[src/rtl/ts_gen_pkg.sv]
// Shared definitions for the TS stream generator: fixed header constants, register
// byte addresses and the FSM state encoding.
package ts_gen_pkg;

  localparam logic [7:0]  SYNC_BYTE = 8'h47;
  localparam int unsigned HDR_LEN   = 4;

  localparam logic [7:0] ADDR_CTRL    = 8'h00;
  localparam logic [7:0] ADDR_PID     = 8'h04;
  localparam logic [7:0] ADDR_GAP     = 8'h08;
  localparam logic [7:0] ADDR_PKT_CNT = 8'h0C;
  localparam logic [7:0] ADDR_ERR_INJ = 8'h10;

  typedef enum logic [1:0] {
    IDLE = 2'd0,
    EMIT = 2'd1,
    PACE = 2'd2
  } ts_state_e;

endpackage

[src/rtl/ts_gen_regs.sv]
// Register file for the TS stream generator.
// Holds CTRL/PID/GAP, the completed-packet counter and (with TS_ERR_INJECT_EN defined)
// the one-shot error-injection pending bits. Reads are registered and hold between reads.
// Ports:
//   clk, rst_n                 clock, async active-low reset
//   mm_write_en/mm_read_en     bus strobes
//   mm_addr, mm_wdata          bus address / write data
//   mm_rdata                   registered read data
//   pkt_done                   last byte of a packet is being emitted
//   pkt_start                  byte 0 of a packet is being emitted (consumes pending errors)
//   enable, pay_mode, pid, gap live configuration
//   inj_cc_skip, inj_bad_sync  pending injection bits (tied 0 without TS_ERR_INJECT_EN)
module ts_gen_regs #(
  parameter logic [12:0] DEFAULT_PID = 13'h0100,
  parameter logic [7:0]  DEFAULT_GAP = 8'd0
) (
  input  logic        clk,
  input  logic        rst_n,
  input  logic        mm_write_en,
  input  logic        mm_read_en,
  input  logic [7:0]  mm_addr,
  input  logic [31:0] mm_wdata,
  output logic [31:0] mm_rdata,
  input  logic        pkt_done,
  input  logic        pkt_start,
  output logic        enable,
  output logic        pay_mode,
  output logic [12:0] pid,
  output logic [7:0]  gap,
  output logic        inj_cc_skip,
  output logic        inj_bad_sync
);
  import ts_gen_pkg::*;

  logic [1:0]  ctrl_q;
  logic [12:0] pid_q;
  logic [7:0]  gap_q;
  logic [31:0] cnt_q;
  logic [31:0] rdata_q;
  logic [31:0] rdata_mux;
  logic        en_rise;
  logic        unused_wdata;

  assign unused_wdata = ^mm_wdata[31:13];

  // Counter restarts whenever software turns the generator on from off.
  assign en_rise = mm_write_en && (mm_addr == ADDR_CTRL) && mm_wdata[0] && !ctrl_q[0];

`ifdef TS_ERR_INJECT_EN
  logic [1:0] inj_q;

  always_ff @(posedge clk or negedge rst_n) begin
    if (!rst_n) begin
      inj_q <= 2'b00;
    end else if (mm_write_en && (mm_addr == ADDR_ERR_INJ)) begin
      inj_q <= mm_wdata[1:0];
    end else if (pkt_start) begin
      inj_q <= 2'b00;
    end
  end

  assign inj_cc_skip  = inj_q[0];
  assign inj_bad_sync = inj_q[1];
`else
  logic unused_pkt_start;
  assign unused_pkt_start = pkt_start;
  assign inj_cc_skip      = 1'b0;
  assign inj_bad_sync     = 1'b0;
`endif

  always_comb begin
    rdata_mux = 32'd0;
    case (mm_addr)
      ADDR_CTRL:    rdata_mux = {30'd0, ctrl_q};
      ADDR_PID:     rdata_mux = {19'd0, pid_q};
      ADDR_GAP:     rdata_mux = {24'd0, gap_q};
      ADDR_PKT_CNT: rdata_mux = cnt_q;
`ifdef TS_ERR_INJECT_EN
      ADDR_ERR_INJ: rdata_mux = {30'd0, inj_q};
`endif
      default:      rdata_mux = 32'd0;
    endcase
  end

  always_ff @(posedge clk or negedge rst_n) begin
    if (!rst_n) begin
      ctrl_q  <= 2'b00;
      pid_q   <= DEFAULT_PID;
      gap_q   <= DEFAULT_GAP;
      cnt_q   <= 32'd0;
      rdata_q <= 32'd0;
    end else begin
      if (mm_write_en) begin
        case (mm_addr)
          ADDR_CTRL: ctrl_q <= mm_wdata[1:0];
          ADDR_PID:  pid_q  <= mm_wdata[12:0];
          ADDR_GAP:  gap_q  <= mm_wdata[7:0];
          default:   ;
        endcase
      end
      if (en_rise) begin
        cnt_q <= {31'd0, pkt_done};
      end else if (pkt_done) begin
        cnt_q <= cnt_q + 32'd1;
      end
      // Mux sees pre-write values, so a same-cycle read returns the old contents.
      if (mm_read_en) begin
        rdata_q <= rdata_mux;
      end
    end
  end

  assign mm_rdata = rdata_q;
  assign enable   = ctrl_q[0];
  assign pay_mode = ctrl_q[1];
  assign pid      = pid_q;
  assign gap      = gap_q;

endmodule

[src/rtl/ts_stream_generator.sv]
// MPEG-2 TS packet source: emits PKT_LEN-byte packets as a byte stream with valid/sync
// strobes, paced by a programmable idle gap, configured over an 8-bit-addr/32-bit-data bus.
// Optional error injection (register 0x10) is compiled in with TS_ERR_INJECT_EN.
// Ports:
//   clk, rst_n                    clock, async active-low reset
//   mm_write_en, mm_read_en       bus strobes
//   mm_addr, mm_wdata, mm_rdata   bus address, write data, registered read data
//   valid_out, sync_out           byte strobe, header-byte-0 strobe
//   ts_data_out                   stream byte
//   busy                          packet in progress
module ts_stream_generator #(
  parameter int unsigned PKT_LEN     = 188,
  parameter logic [12:0] DEFAULT_PID = 13'h0100,
  parameter logic [7:0]  DEFAULT_GAP = 8'd0
) (
  input  logic        clk,
  input  logic        rst_n,
  input  logic        mm_write_en,
  input  logic        mm_read_en,
  input  logic [7:0]  mm_addr,
  input  logic [31:0] mm_wdata,
  output logic [31:0] mm_rdata,
  output logic        valid_out,
  output logic        sync_out,
  output logic [7:0]  ts_data_out,
  output logic        busy
);
  import ts_gen_pkg::*;

  localparam int unsigned IW = $clog2(PKT_LEN);
  localparam logic [IW-1:0] LAST_IDX = IW'(PKT_LEN - 1);

  logic        enable, pay_mode, inj_cc_skip, inj_bad_sync;
  logic [12:0] pid;
  logic [7:0]  gap;
  logic        pkt_done, pkt_start, emit;

  ts_state_e   state_q, state_d;
  logic [IW-1:0] idx_q, idx_d, nxt, off;
  logic [7:0]  gap_cnt_q, gap_cnt_d;
  logic [3:0]  cc_q, cc_d;
  logic [12:0] pid_sh_q, pid_sh_d;
  logic [7:0]  gap_sh_q, gap_sh_d;
  logic        pay_sh_q, pay_sh_d;
  logic        valid_q, valid_d, sync_q, sync_d, busy_q, busy_d;
  logic [7:0]  data_q, data_d;

  ts_gen_regs #(
    .DEFAULT_PID (DEFAULT_PID),
    .DEFAULT_GAP (DEFAULT_GAP)
  ) u_regs (
    .clk          (clk),
    .rst_n        (rst_n),
    .mm_write_en  (mm_write_en),
    .mm_read_en   (mm_read_en),
    .mm_addr      (mm_addr),
    .mm_wdata     (mm_wdata),
    .mm_rdata     (mm_rdata),
    .pkt_done     (pkt_done),
    .pkt_start    (pkt_start),
    .enable       (enable),
    .pay_mode     (pay_mode),
    .pid          (pid),
    .gap          (gap),
    .inj_cc_skip  (inj_cc_skip),
    .inj_bad_sync (inj_bad_sync)
  );

  // Byte index that the current edge would present if it emits.
  assign nxt = ((state_q == IDLE) || (idx_q == LAST_IDX)) ? '0 : idx_q + IW'(1);
  assign off = nxt - IW'(HDR_LEN);

  always_comb begin
    state_d   = state_q;
    idx_d     = idx_q;
    gap_cnt_d = gap_cnt_q;
    cc_d      = cc_q;
    pid_sh_d  = pid_sh_q;
    gap_sh_d  = gap_sh_q;
    pay_sh_d  = pay_sh_q;
    busy_d    = busy_q;
    valid_d   = 1'b0;
    sync_d    = 1'b0;
    data_d    = 8'd0;
    emit      = 1'b0;
    pkt_done  = 1'b0;
    pkt_start = 1'b0;

    case (state_q)
      IDLE: begin
        busy_d = 1'b0;
        emit   = enable;
      end
      EMIT: begin
        // Enable is only honoured at a packet boundary, so packets are never truncated.
        if ((idx_q == LAST_IDX) && !enable) begin
          state_d = IDLE;
          busy_d  = 1'b0;
        end else if (gap_sh_q != 8'd0) begin
          state_d   = PACE;
          gap_cnt_d = gap_sh_q;
        end else begin
          emit = 1'b1;
        end
      end
      PACE: begin
        if (gap_cnt_q <= 8'd1) begin
          emit = 1'b1;
        end else begin
          gap_cnt_d = gap_cnt_q - 8'd1;
        end
      end
      default: state_d = IDLE;
    endcase

    if (emit) begin
      state_d = EMIT;
      busy_d  = 1'b1;
      valid_d = 1'b1;
      idx_d   = nxt;
      if (nxt == '0) begin
        // Configuration is sampled once per packet so mid-packet writes wait a packet.
        pkt_start = 1'b1;
        pid_sh_d  = pid;
        gap_sh_d  = gap;
        pay_sh_d  = pay_mode;
        sync_d    = 1'b1;
        data_d    = inj_bad_sync ? 8'h00 : SYNC_BYTE;
        if (inj_cc_skip) begin
          cc_d = cc_q + 4'd1;
        end
      end else if (nxt == IW'(1)) begin
        data_d = {3'b000, pid_sh_q[12:8]};
      end else if (nxt == IW'(2)) begin
        data_d = pid_sh_q[7:0];
      end else if (nxt == IW'(3)) begin
        data_d = {4'b0001, cc_q};
      end else begin
        data_d = pay_sh_q ? 8'hFF : 8'(off);
      end
      if (nxt == LAST_IDX) begin
        pkt_done = 1'b1;
        cc_d     = cc_q + 4'd1;
      end
    end
  end

  always_ff @(posedge clk or negedge rst_n) begin
    if (!rst_n) begin
      state_q   <= IDLE;
      idx_q     <= '0;
      gap_cnt_q <= 8'd0;
      cc_q      <= 4'd0;
      pid_sh_q  <= DEFAULT_PID;
      gap_sh_q  <= DEFAULT_GAP;
      pay_sh_q  <= 1'b0;
      valid_q   <= 1'b0;
      sync_q    <= 1'b0;
      data_q    <= 8'd0;
      busy_q    <= 1'b0;
    end else begin
      state_q   <= state_d;
      idx_q     <= idx_d;
      gap_cnt_q <= gap_cnt_d;
      cc_q      <= cc_d;
      pid_sh_q  <= pid_sh_d;
      gap_sh_q  <= gap_sh_d;
      pay_sh_q  <= pay_sh_d;
      valid_q   <= valid_d;
      sync_q    <= sync_d;
      data_q    <= data_d;
      busy_q    <= busy_d;
    end
  end

  assign valid_out   = valid_q;
  assign sync_out    = sync_q;
  assign ts_data_out = data_q;
  assign busy        = busy_q;

endmodule
[config.mk]
export PLATFORM = asap7
export DESIGN_NAME = ts_stream_generator
export DESIGN_NICKNAME = d
export VERILOG_FILES = /design/src/rtl/ts_gen_pkg.sv /design/src/rtl/ts_gen_regs.sv /design/src/rtl/ts_stream_generator.sv
export SDC_FILE = /design/constraint.sdc
export NUM_CORES = 1
export LEC_CHECK = 0
export ABC_AREA = 1
export BUFFER_PORTS_ARGS = -buffer_cell BUFx3_ASAP7_75t_R
export CORE_MARGIN = 1
export CORE_UTILIZATION = 62
export CORNER = TC
export CTS_BUF_LIST = BUFx4_ASAP7_75t_R
export DETAILED_ROUTE_END_ITERATION = 7
export PLACE_DENSITY = 0.84
export RECOVER_POWER = 50
export SLEW_MARGIN = 25
export SYNTH_ARGS = -nofsm -noshare
export SYNTH_HDL_FRONTEND = slang
export SYNTH_SLANG_ARGS = --single-unit
export TNS_END_PERCENT = 1
[constraint.sdc]
# times in ps, capacitances in fF
create_clock -name clk -period 395 [get_ports clk]
set_input_delay 59.25 -clock clk [delete_from_list [all_inputs] [get_ports clk]]
set_output_delay 59.25 -clock clk [all_outputs]
set_load 1 [all_outputs]
---- Yosys cells after proc, flatten, opt, wreduce, memory -nomap -nowiden ----
Cells that the tools add are included.
storage, ports and cells
  register bits after elaboration ......... 142
  input bits .............................. 44
  output and inout bits ................... 43
cells by class
  $add $sub $neg .......................... 5
  mux-type cells .......................... 31
  reductions and logical operators ........ 22
  equal/unequal tests ..................... 16
  magnitude comparators ................... 1
operators by type and width
  operator                                              number
  case mux 32 bit (4 select lines)                      1
  2-to-1 mux 8 bit                                      10
  2-to-1 mux 32 bit                                     2
  adder 32 x 1 -> 32 bit (second input constant)        1
  == test 8 x 2 -> 1 bit (second input constant)        2
  == test 8 x 4 -> 1 bit (second input constant)        2
  == test 8 bit (second input constant)                 2
  logical NOT 8 bit                                     2
  case mux 8 bit (2 select lines)                       1
  AND reduction 2 bit                                   7
  2-to-1 mux 1 bit                                      10
  adder 8 x 1 -> 8 bit (second input constant)          1
  == test 8 x 1 -> 1 bit (second input constant)        1
  == test 8 x 3 -> 1 bit (second input constant)        1
  <= comparator 8 x 1 -> 1 bit (second input constant)  1
  nonzero test 8 bit                                    1
  subtractor 8 x 1 -> 8 bit (second input constant)     1
  subtractor 8 x 3 -> 8 bit (second input constant)     1
  2-to-1 mux 2 bit                                      3
  != test 2 bit (second input constant)                 3
  adder 4 x 1 -> 4 bit (second input constant)          1
  logical AND 1 bit                                     4
  2-to-1 mux 4 bit                                      1
  != test 4 bit (second input constant)                 1
  other kinds (14)                                      15

---- Depth between registers and ports, before layout ----
Gate-level depths: netlist (run 1).
  word-level depth ........................ 10
  gate-level depth with buffers ........... 13

---- By module ----
A second synthesis (run 1) with hierarchy kept.
unflattened totals
  cell total of the unflattened synthesis .. 929
  area total of the unflattened synthesis .. 124.469 um^2
modules (own cells, without submodules)
  module               area an instance (um^2)  sequential area each (um^2)  cells an instance  times used
  ts_gen_regs          74.722                   32.980                       558                1
  ts_stream_generator  49.747                   20.849                       371                1

---- Least setup slack after synthesis (run 1) ----
No wires, ideal clock.
  kind .................................... register to register
  from .................................... register idx_q[1]
  to ...................................... register u_regs.cnt_q[27]
  setup slack ............................. 26.2 ps
  arrival time ............................ 349.2 ps
  buffers on the path ..................... 2
  stages on the path, launching flop included .. 12
  period minus slack after synthesis ...... 368.8 ps
  data required time ...................... 375.4 ps
  library setup time ...................... 19.6 ps
  cells stage by stage .................... DFFASRHQNx1 NOR2x2 NAND2x2 OAI21x1 BUFx6f NOR2x2 AND3x4 NAND3x2 OAI21x1 BUFx12f NAND2x2 NAND2x2
between the ends
  cells in the longest elaborated chain, start to end .. 7
ends and longest elaborated chain
  element                                                                       RTL line                    text
  start: declaration                                                            ts_stream_generator.sv:39   logic [IW-1:0] idx_q, idx_d, nxt, off;
  start signal: assignment                                                      ts_stream_generator.sv:163  idx_q <= idx_d;
  parallel branches: the longest is 5 deep, another holds adder 8 x 1 -> 8 bit  --
  2-to-1 mux 1 bit *                                                            ts_stream_generator.sv:116  if (emit) begin
  nonzero test 2 bit (no line) *                                                --
  end signal: assignment                                                        ts_gen_regs.sv:102          cnt_q <= {31'd0, pkt_done};
  end signal: assignment                                                        ts_gen_regs.sv:104          cnt_q <= cnt_q + 32'd1;
  end: declaration                                                              ts_gen_regs.sv:38           logic [31:0] cnt_q;
Mark *: on every way between the ends.
A chain may end at the register's enable or synchronous reset.

---- Final worst setup path (run 1) ----
  from .................................... register idx_q[0]
  to ...................................... register data_q[7] (netlist: ts_data_out[7])
between the ends
  cells in the longest elaborated chain, start to end .. 10
ends and longest elaborated chain
  element                                                                       RTL line                    text
  parallel branches: the longest is 9 deep, another holds adder 8 x 1 -> 8 bit  --
  2-to-1 mux 8 bit *                                                            ts_stream_generator.sv:116
  net data_d[7]                                                                 ts_stream_generator.sv:46   logic [7:0] data_q, data_d;
  end signal: assignment                                                        ts_stream_generator.sv:171  data_q <= data_d;
  end: declaration                                                              ts_stream_generator.sv:46
Mark *: on every way through the listed nets, which the timed path passes.

==> summary.md, run 1 <==
Counting flops with an async set or reset pin after synthesis yields a share of 100.0%. The tools report the share of the core filled with cells in the final layout as 71.80%. TritonCTS built the clock tree. The clock tree synthesis step divided the H-tree into 4 levels.

In this run the power spent charging and discharging nets is 0.4609 mW. The post-route fraction of the period consumed by the critical path is 96.00%, and the core box area is 197.9 um2. The via count of the first global-routing pass came out at 7839. The total overflow reported by the global router is 0, and the ratio of total power to cell area is 7730 mW/mm2.

Derived from the worst setup path, the maximum achievable clock frequency is 2.637 GHz. Setup violations remaining at the end of the flow were counted as 0. The tools report the endpoint of the lowest-slack register-to-register path as ts_data_out[7]$_DFF_PN0_. The library cell used most frequently in the layout, excluding fill and tap cells, is INVx1. After legalization and detailed placement, the total HPWL measured 1707 um. The count of port buffers added during placement is 67. For flop-to-flop paths, the worst setup slack is 16 ps. Clock-pin slew was measured on the worst setup and hold paths at 25 ps. A synthesized cell averages 0.1357 um2. In the layout the commonest cells are 143 x INVx1, 142 x DFFASRHQNx1, 142 x TIEHIx1. Max-slew violation count: 74.

Across the run, the number of max-cap violations was 0. Along the worst path, the maximum fanout reaches 9. The number of placement rows came out at 52. The final reports fail on max-slew violations. The setup path with the least slack is of type reg2reg. The worst pin sits at a relative slew slack of -4.983%. In this run switching power makes up 41.96% of total power.

87 I/O pins were placed. The tools report the worst hold slack as 11.97 ps. The post-placement cell area is 139.0 um2, and the via density per instance is 6.757. The die width is 16.13 um, and the final antenna diode count is 0. The DRC violation count after routing came out at 0.

STA puts the critical path data arrival time at 436 ps. In this run the remaining antenna-violating nets after routing total 0. Routability-driven placement finished with a final weighted congestion of 0.5939. Aggregate global-route resource usage: 10.84%. The clock reaches the later pin of the worst-skew pair after 78 ps.

In the final timing run, aggregate negative setup slack is 0 ps. The depth of the worst register-to-register path is 10, and the clock skew is 6.520 ps. The logs give 1257 for the final cell count without fillers and 0.6373 mW for the internal power contribution. The first global-routing pass estimated 3691 um of wire. For the via count, the log shows 8493. The run gives 1 as the count of warnings emitted by yosys. Cell area after technology mapping: 123.7 um2.

STA classifies the critical path endpoint as a flop. For the worst supply voltage drop on vdd, the log shows 3.225 mV. The number of clock buffers added by TritonCTS is 17.

Hold violation total from the final report: 0. After the last flow step, the layout net total stands at 1184. The die area was 260.0 um2. The startpoint identified for the worst register-to-register timing path is idx_q[0]$_DFFE_PN0P_.

The synthesis-stage register bit count is 142, and the number of instances in the synthesized netlist is 912. The clock net sink count was 142. The share of total power in sequential cells came out at 37.4%.

Counting distinct cell types in the post-synthesis netlist gives 40. For the maximum number of buffers from clock root to sink, the log shows 2. The transition time at the pin with the least slew margin is 335.9 ps, and the area added between synthesis and finish is 14.84%. The die is 16.13 um tall. The filler cells instantiated in the layout total 1050.

The final critical-path required period works out to 379.2 ps. The flow ran to the end, but the final reports show violations. Entering global routing, the biggest net connects 74 pins. STA classifies the critical path startpoint as a flop. The clock network burns 23.9% of the power. Before antenna repair, the detailed router went through 4 iterations. After detailed routing, the average wire length per cell comes to 1.783 um. The clock root buffer master was BUFx4.

The post-route netlist has 21.42% of its cells at a drive strength greater than 1. Setup repair after global routing left no endpoint under its margin. In this run the worst hold path is classified as in2reg. The first routing iteration left 115 violations. Data on the critical path is required at its endpoint by 451 ps.

The worst hold path was traced through 3 stages. Startpoint of the most critical hold path: mm_wdata[9]. Portion of the post-synthesis area used by sequential elements: 43.51%. Wire length reported by the detailed router: 2241 um. Combinational cells account for 38.6% of the total power.

Counting tap cells, the placed design contains a total of 1224 instances. After routing the design area is 142.1 um2. In this run the static leakage power is 111.1 nW.

The hold path endpoint was u_regs.pid[9]$_DFFE_PN0P_. The initial core utilization came out at 62.53%. For this run, the leading register cell type out of synthesis is DFFASRHQNx1.
[synthesized netlist by cell type, drive strengths merged, types with 12 or more instances]
cell type / count / area share [%]
AOI21: 27 / 2.5
DFFASRHQN: 142 / 44
OAI21: 31 / 2.9
NAND3: 17 / 2.3
BUF: 31 / 2.2
XOR2: 19 / 2.5
NAND2: 102 / 8.3
NOR2: 135 / 9.9
OA21: 12 / 0.99
AO21: 108 / 7.6
AND2: 34 / 2.5
AND3: 43 / 3.1
OR3: 17 / 1.2
INV: 148 / 5.3
[power groups by stage]
stage	logic [mW]	clock network (mW)	registers (mW)
global route	0.446	0.279	0.414
global placement	0.416	0	0.420
floorplan	0.353	0	0.413
CTS	0.420	0.265	0.411
finish	0.424	0.263	0.411
detailed placement	0.420	0	0.420
[routing by layer]
metal	routed length, um	track usage (%)
M5	49	2.181
M7	0	0
M6	0	0
M2	783	24.84
M4	240	2.955
M3	1168	22.91
[cell families after synthesis]
group | after synthesis | synth area share [%]
AND/OR/NAND/NOR | 361 | 28.56
other | 1 | 0.03535
flip-flops | 142 | 43.51
AO/OA/AOI/OAI | 207 | 17.50
XOR/XNOR | 22 | 2.864
buffers and inverters | 179 | 7.530
[sequential cells by signal, indices dropped and copies added, names as in the netlist, 8 cells and up]
signal and cells:
u_regs.gap 8, u_regs.cnt_q 32, gap_cnt_q 8, gap_sh_q 8
idx_q 8, ts_data_out 8, u_regs.pid 13, u_regs.mm_rdata 32
pid_sh_q 13
[through the flow]
stage	power, mW	setup WS, ps
global route	1.139	4.381
finish	1.098	15.79
CTS	1.096	1.414
floorplan	0.7659	26.25
detailed placement	0.8397	5.613
global placement	0.8358	10.44
[how the worst max path moves through the flow]
stage                            from                      endpoint  cells after the start
6_report         idx_q[0]$_DFFE_PN0P_      ts_data_out[7]$_DFF_PN0_                     10
5_1_grt          idx_q[0]$_DFFE_PN0P_      ts_data_out[7]$_DFF_PN0_                     10
4_1_cts        state_q[0]$_DFFE_PN0P_      gap_cnt_q[6]$_DFFE_PN0P_                     11
3_5_place_dp   state_q[0]$_DFFE_PN0P_      gap_cnt_q[6]$_DFFE_PN0P_                     11
3_3_place_gp   state_q[0]$_DFFE_PN0P_      gap_cnt_q[6]$_DFFE_PN0P_                     11
2_1_floorplan    idx_q[1]$_DFFE_PN0P_  u_regs.cnt_q[27]$_DFFE_PN0P_                     11
[repair_timing]
| action | CTS | global route |
|---|---|---|
| setup buffers | 0 | 1 |
| setup endpoints to repair | 0 | 15 |
| hold buffers | 0 | 0 |
| resized for setup | 0 | 2 |
[area by class of cell]
cell class                      instances  area [um2]  share of cell area, %
Timing Repair Buffer                   99       8.865                  6.239
Tap cell                              104       3.033                  2.134
Multi-Input combinational cell        590       60.59                  42.65
Clock buffer                           18       1.837                  1.293
Clock inverter                         14       1.166                 0.8209
Inverter                              148       6.546                  4.607
Sequential cell                       142       53.83                  37.89
Tie cell                              142       6.211                  4.371
[critical path, stage by stage, from the launching register on]
cell	delay (ps)
DFFASRHQNx1	72
NOR2x2	31
NAND2x2	23
OAI21x1	27
BUFx6f	34
INVx2	17
OAI21x1	20
NAND2x2	31
NOR2x1	38
OR3x1	45
AOI21x1	17
No activity file was read; power rests on OpenSTA's default activity.
==> run 2, diff against run 1 <==
--- a/config.mk
+++ b/config.mk
@@ -7,13 +7,14 @@
 export LEC_CHECK = 0
 export ABC_AREA = 1
 export BUFFER_PORTS_ARGS = -buffer_cell BUFx3_ASAP7_75t_R
-export CORE_MARGIN = 1
+export CORE_MARGIN = 1.2
 export CORE_UTILIZATION = 62
 export CORNER = TC
 export CTS_BUF_LIST = BUFx4_ASAP7_75t_R
 export DETAILED_ROUTE_END_ITERATION = 7
 export PLACE_DENSITY = 0.84
 export RECOVER_POWER = 50
+export REMOVE_ABC_BUFFERS = 1
 export SLEW_MARGIN = 25
 export SYNTH_ARGS = -nofsm -noshare
 export SYNTH_HDL_FRONTEND = slang
==> summary.md, run 2 (synthesized netlist as in run 1, its figures left out) <==
The flow ran to the end, and the final reports show no timing, DRC or antenna violations. The worst setup path is captured at a flop. The logs give 22.43% (-0.48 points) for the global routing usage on M3 and 0 ps (unchanged) for the total negative slack for setup checks. The number of placement rows came out at 51 (-1.9%).

The final cell count without fillers came out at 1263 (+0.48%). In the layout the commonest cells are 143 x INVx1, 142 x DFFASRHQNx1, 142 x TIEHIx1. The startpoint identified for the worst register-to-register timing path is state_q[0]$_DFFE_PN0P_.

The DRC violation count after routing was 0 (unchanged); the die width was 16.53 um (+2.5%). The clock net sink count is 142 (unchanged). Placer's final routability congestion estimate: 0.5946 (+0.12%).

The aggregate global-route resource usage came out at 10.64% (-0.19 points). The tree is rooted in a BUFx4. The ratio of total power to cell area came out at 7704 mW/mm2 (-0.34%). The transition time at the pin with the least slew margin was 292.0 ps (-43.94 ps); the final count of negative-setup-slack endpoints was 0 (unchanged). The detailed placement HPWL was 1746 um (+2.3%); the M2 track utilization from global routing was 24.65% (-0.19 points).

The data required time at the worst endpoint came out at 452 ps (about the same). Startpoint class of the critical path: a flop. The tools report the launch point of the critical path as state_q[0]$_DFFE_PN0P_. The tools report the core box area as 193.3 um2 (-2.3%). Setup repair after global routing left no endpoint under its margin.

The highest attainable clock frequency came out at 2.670 GHz (+1.3%). Most common cell after layout, fill and taps aside: INVx1. The global-route wire length before repair was 3762 um (+1.9%). The max capacitance violation total came out at 0 (unchanged). The via density per instance was 6.678 (-1.2%). Worst setup slack for register-to-register paths: 20 ps (+5 ps). The clock transition at the register clock pins on the worst setup and hold paths after CTS was 26 ps (about the same). M2 is the most crowded layer. The maximum level of the CTS H-tree was 4 (unchanged). The final critical-path required period came out at 374.5 ps (-4.708 ps). The clock latency on the worst-skew pair is 76 ps (-2 ps). The critical path is of the reg2reg type.

The routed wire length per instance was 1.811 um (+1.6%). The area added between synthesis and finish was 15.30%. The leakage dissipation was 112.6 nW (+1.4%); the top fanout value on the critical path was 11 (+2). The vertical die dimension was 16.53 um (+2.5%); the maximum number of pins on one net before global-route repair was 60 (-19%).

Count of instances resized after the clock tree is built: 0 (unchanged). The via count was 8434 (-0.69%). The tools report the startpoint of the most critical hold path as mm_wdata[8]. The count of port buffers added during placement was 67 (unchanged); the placement-stage worst setup slack was 14.82 ps (+9.208 ps).

Number of placed I/O pins: 87 (unchanged). The run gives 2 (unchanged) as the maximum number of buffers from clock root to sink. The initial core utilization was 64.00% (+1.5 points). The max-slew violation count was 0 (-100%); the clock skew was 6.189 ps (-0.3312 ps).

The final antenna diode count was 0 (unchanged); the total overflow reported by the global router was 0 (unchanged). The worst-case headroom to the max-slew limit was 8.747% (+14 points). The run gives 432 ps (-4 ps) as the signal arrival time at the worst endpoint.

The die area was 273.1 um2 (+5.0%); the number of detailed-route iterations in the first pass was 4 (unchanged). The count of routing violations after the opening detailed-route iteration came out at 185 (+61%). The logs give 20.50 ps (+4.708 ps) for the setup slack of the critical path after layout and 3.783 mV (+17%) for the worst supply voltage drop on vdd.

The run gives 2287 um (+2.1%) as the wire length reported by the detailed router. The fraction of final layout cells sized beyond drive strength 1 is 21.88% (+0.46 points), and the net count of the finished layout is 1194 (+0.84%). The number of routed nets with antenna violations is 0 (unchanged). TritonCTS built the clock tree.

The post-route fraction of the period consumed by the critical path is 94.81% (-1.2 points). The worst hold path belongs to the class in2reg. Number of clock buffers inserted by TritonCTS: 17 (unchanged). The logs give 73.79% (+2.0 points) for the share of the core filled with cells in the final layout and 7864 (+0.32%) for the via count of the first global-routing pass.

For the power consumption, the log shows 1.099 mW (about the same). The M4 global-route usage was 2.758% (-0.20 points); the instance count after placement with tap cells included was 1229 (+0.41%). The run gives 0 (unchanged) as the hold violation total from the final report.
==> run 2: path summary, 6_finish.rpt <==
path	to	depth (start not counted)
max	gap_cnt_q[6]$_DFFE_PN0P_	11
min	u_regs.pid[8]$_DFFE_PN1P_	3
max reg2reg	gap_cnt_q[6]$_DFFE_PN0P_	11
min reg2reg	gap_cnt_q[7]$_DFFE_PN0P_	1
max in group asynchronous	gap_sh_q[1]$_DFFE_PN0P_	3
min in group asynchronous	u_regs.mm_rdata[19]$_DFFE_PN0P_	2
==> run 2: layer usage <==
| metal | part of all wire, % | routed length [um] | vias to the layer above |
|---|---|---|---|
| M3 | 52 | 1185 | 545 |
| M1 | - | - | 3235 |
| M7 | 0 | 0 | - |
| M5 | 2.3 | 52 | 0 |
| M2 | 35 | 798 | 4593 |
| M4 | 11 | 249 | 61 |
| M6 | 0 | 0 | 0 |
==> run 2: layout make-up <==
type | instances | area (um2)
multi-input combinational | 590 | 60.54
sequential | 142 | 53.83
fill | 1063 | 50.68
timing repair buffer | 109 | 9.798
inverter | 148 | 6.546
tie | 142 | 6.211
tap | 102 | 2.974
clock buffer | 18 | 1.837
clock inverter | 12 | 0.9185
==> run 2: report_power, final <==
| part | leakage [nW] | internal [mW] | switching [mW] |
|---|---|---|---|
| clock network | 3.15 | 0.0935 | 0.156 |
| registers | 21.6 | 0.366 | 0.0453 |
| logic | 87.9 | 0.184 | 0.254 |
==> run 2: what timing repair did <==
| item | CTS | global route |
|---|---|---|
| hold buffers | 0 | 1 |
| setup buffers | 0 | 3 |
| endpoints found under the setup margin | 0 | 3 |
| endpoints found under the hold margin | 0 | 6 |
==> run 2: worst max-delay path, stage by stage (launching register included) <==
cell and delay [ps]:
DFFASRHQNx1 68, INVx1 28, NOR2x2 26, AND4x1 25, NAND2x1 26, INVx2 18, AOI21x1 33, BUFx6f 33
OA21x2 29, INVx1 25, OA21x2 31, NOR2x1 9
==> run 2: metrics by stage <==
stage / cell area [um2] / hold slack, ps
2_1_floorplan: 127.1 / 32.58
3_3_place_gp: 139.8 / 56.29
3_5_place_dp: 139.8 / 55.72
4_1_cts: 142.5 / 5.088
5_1_grt: 142.7 / 7.253
6_report: 142.7 / 11.90
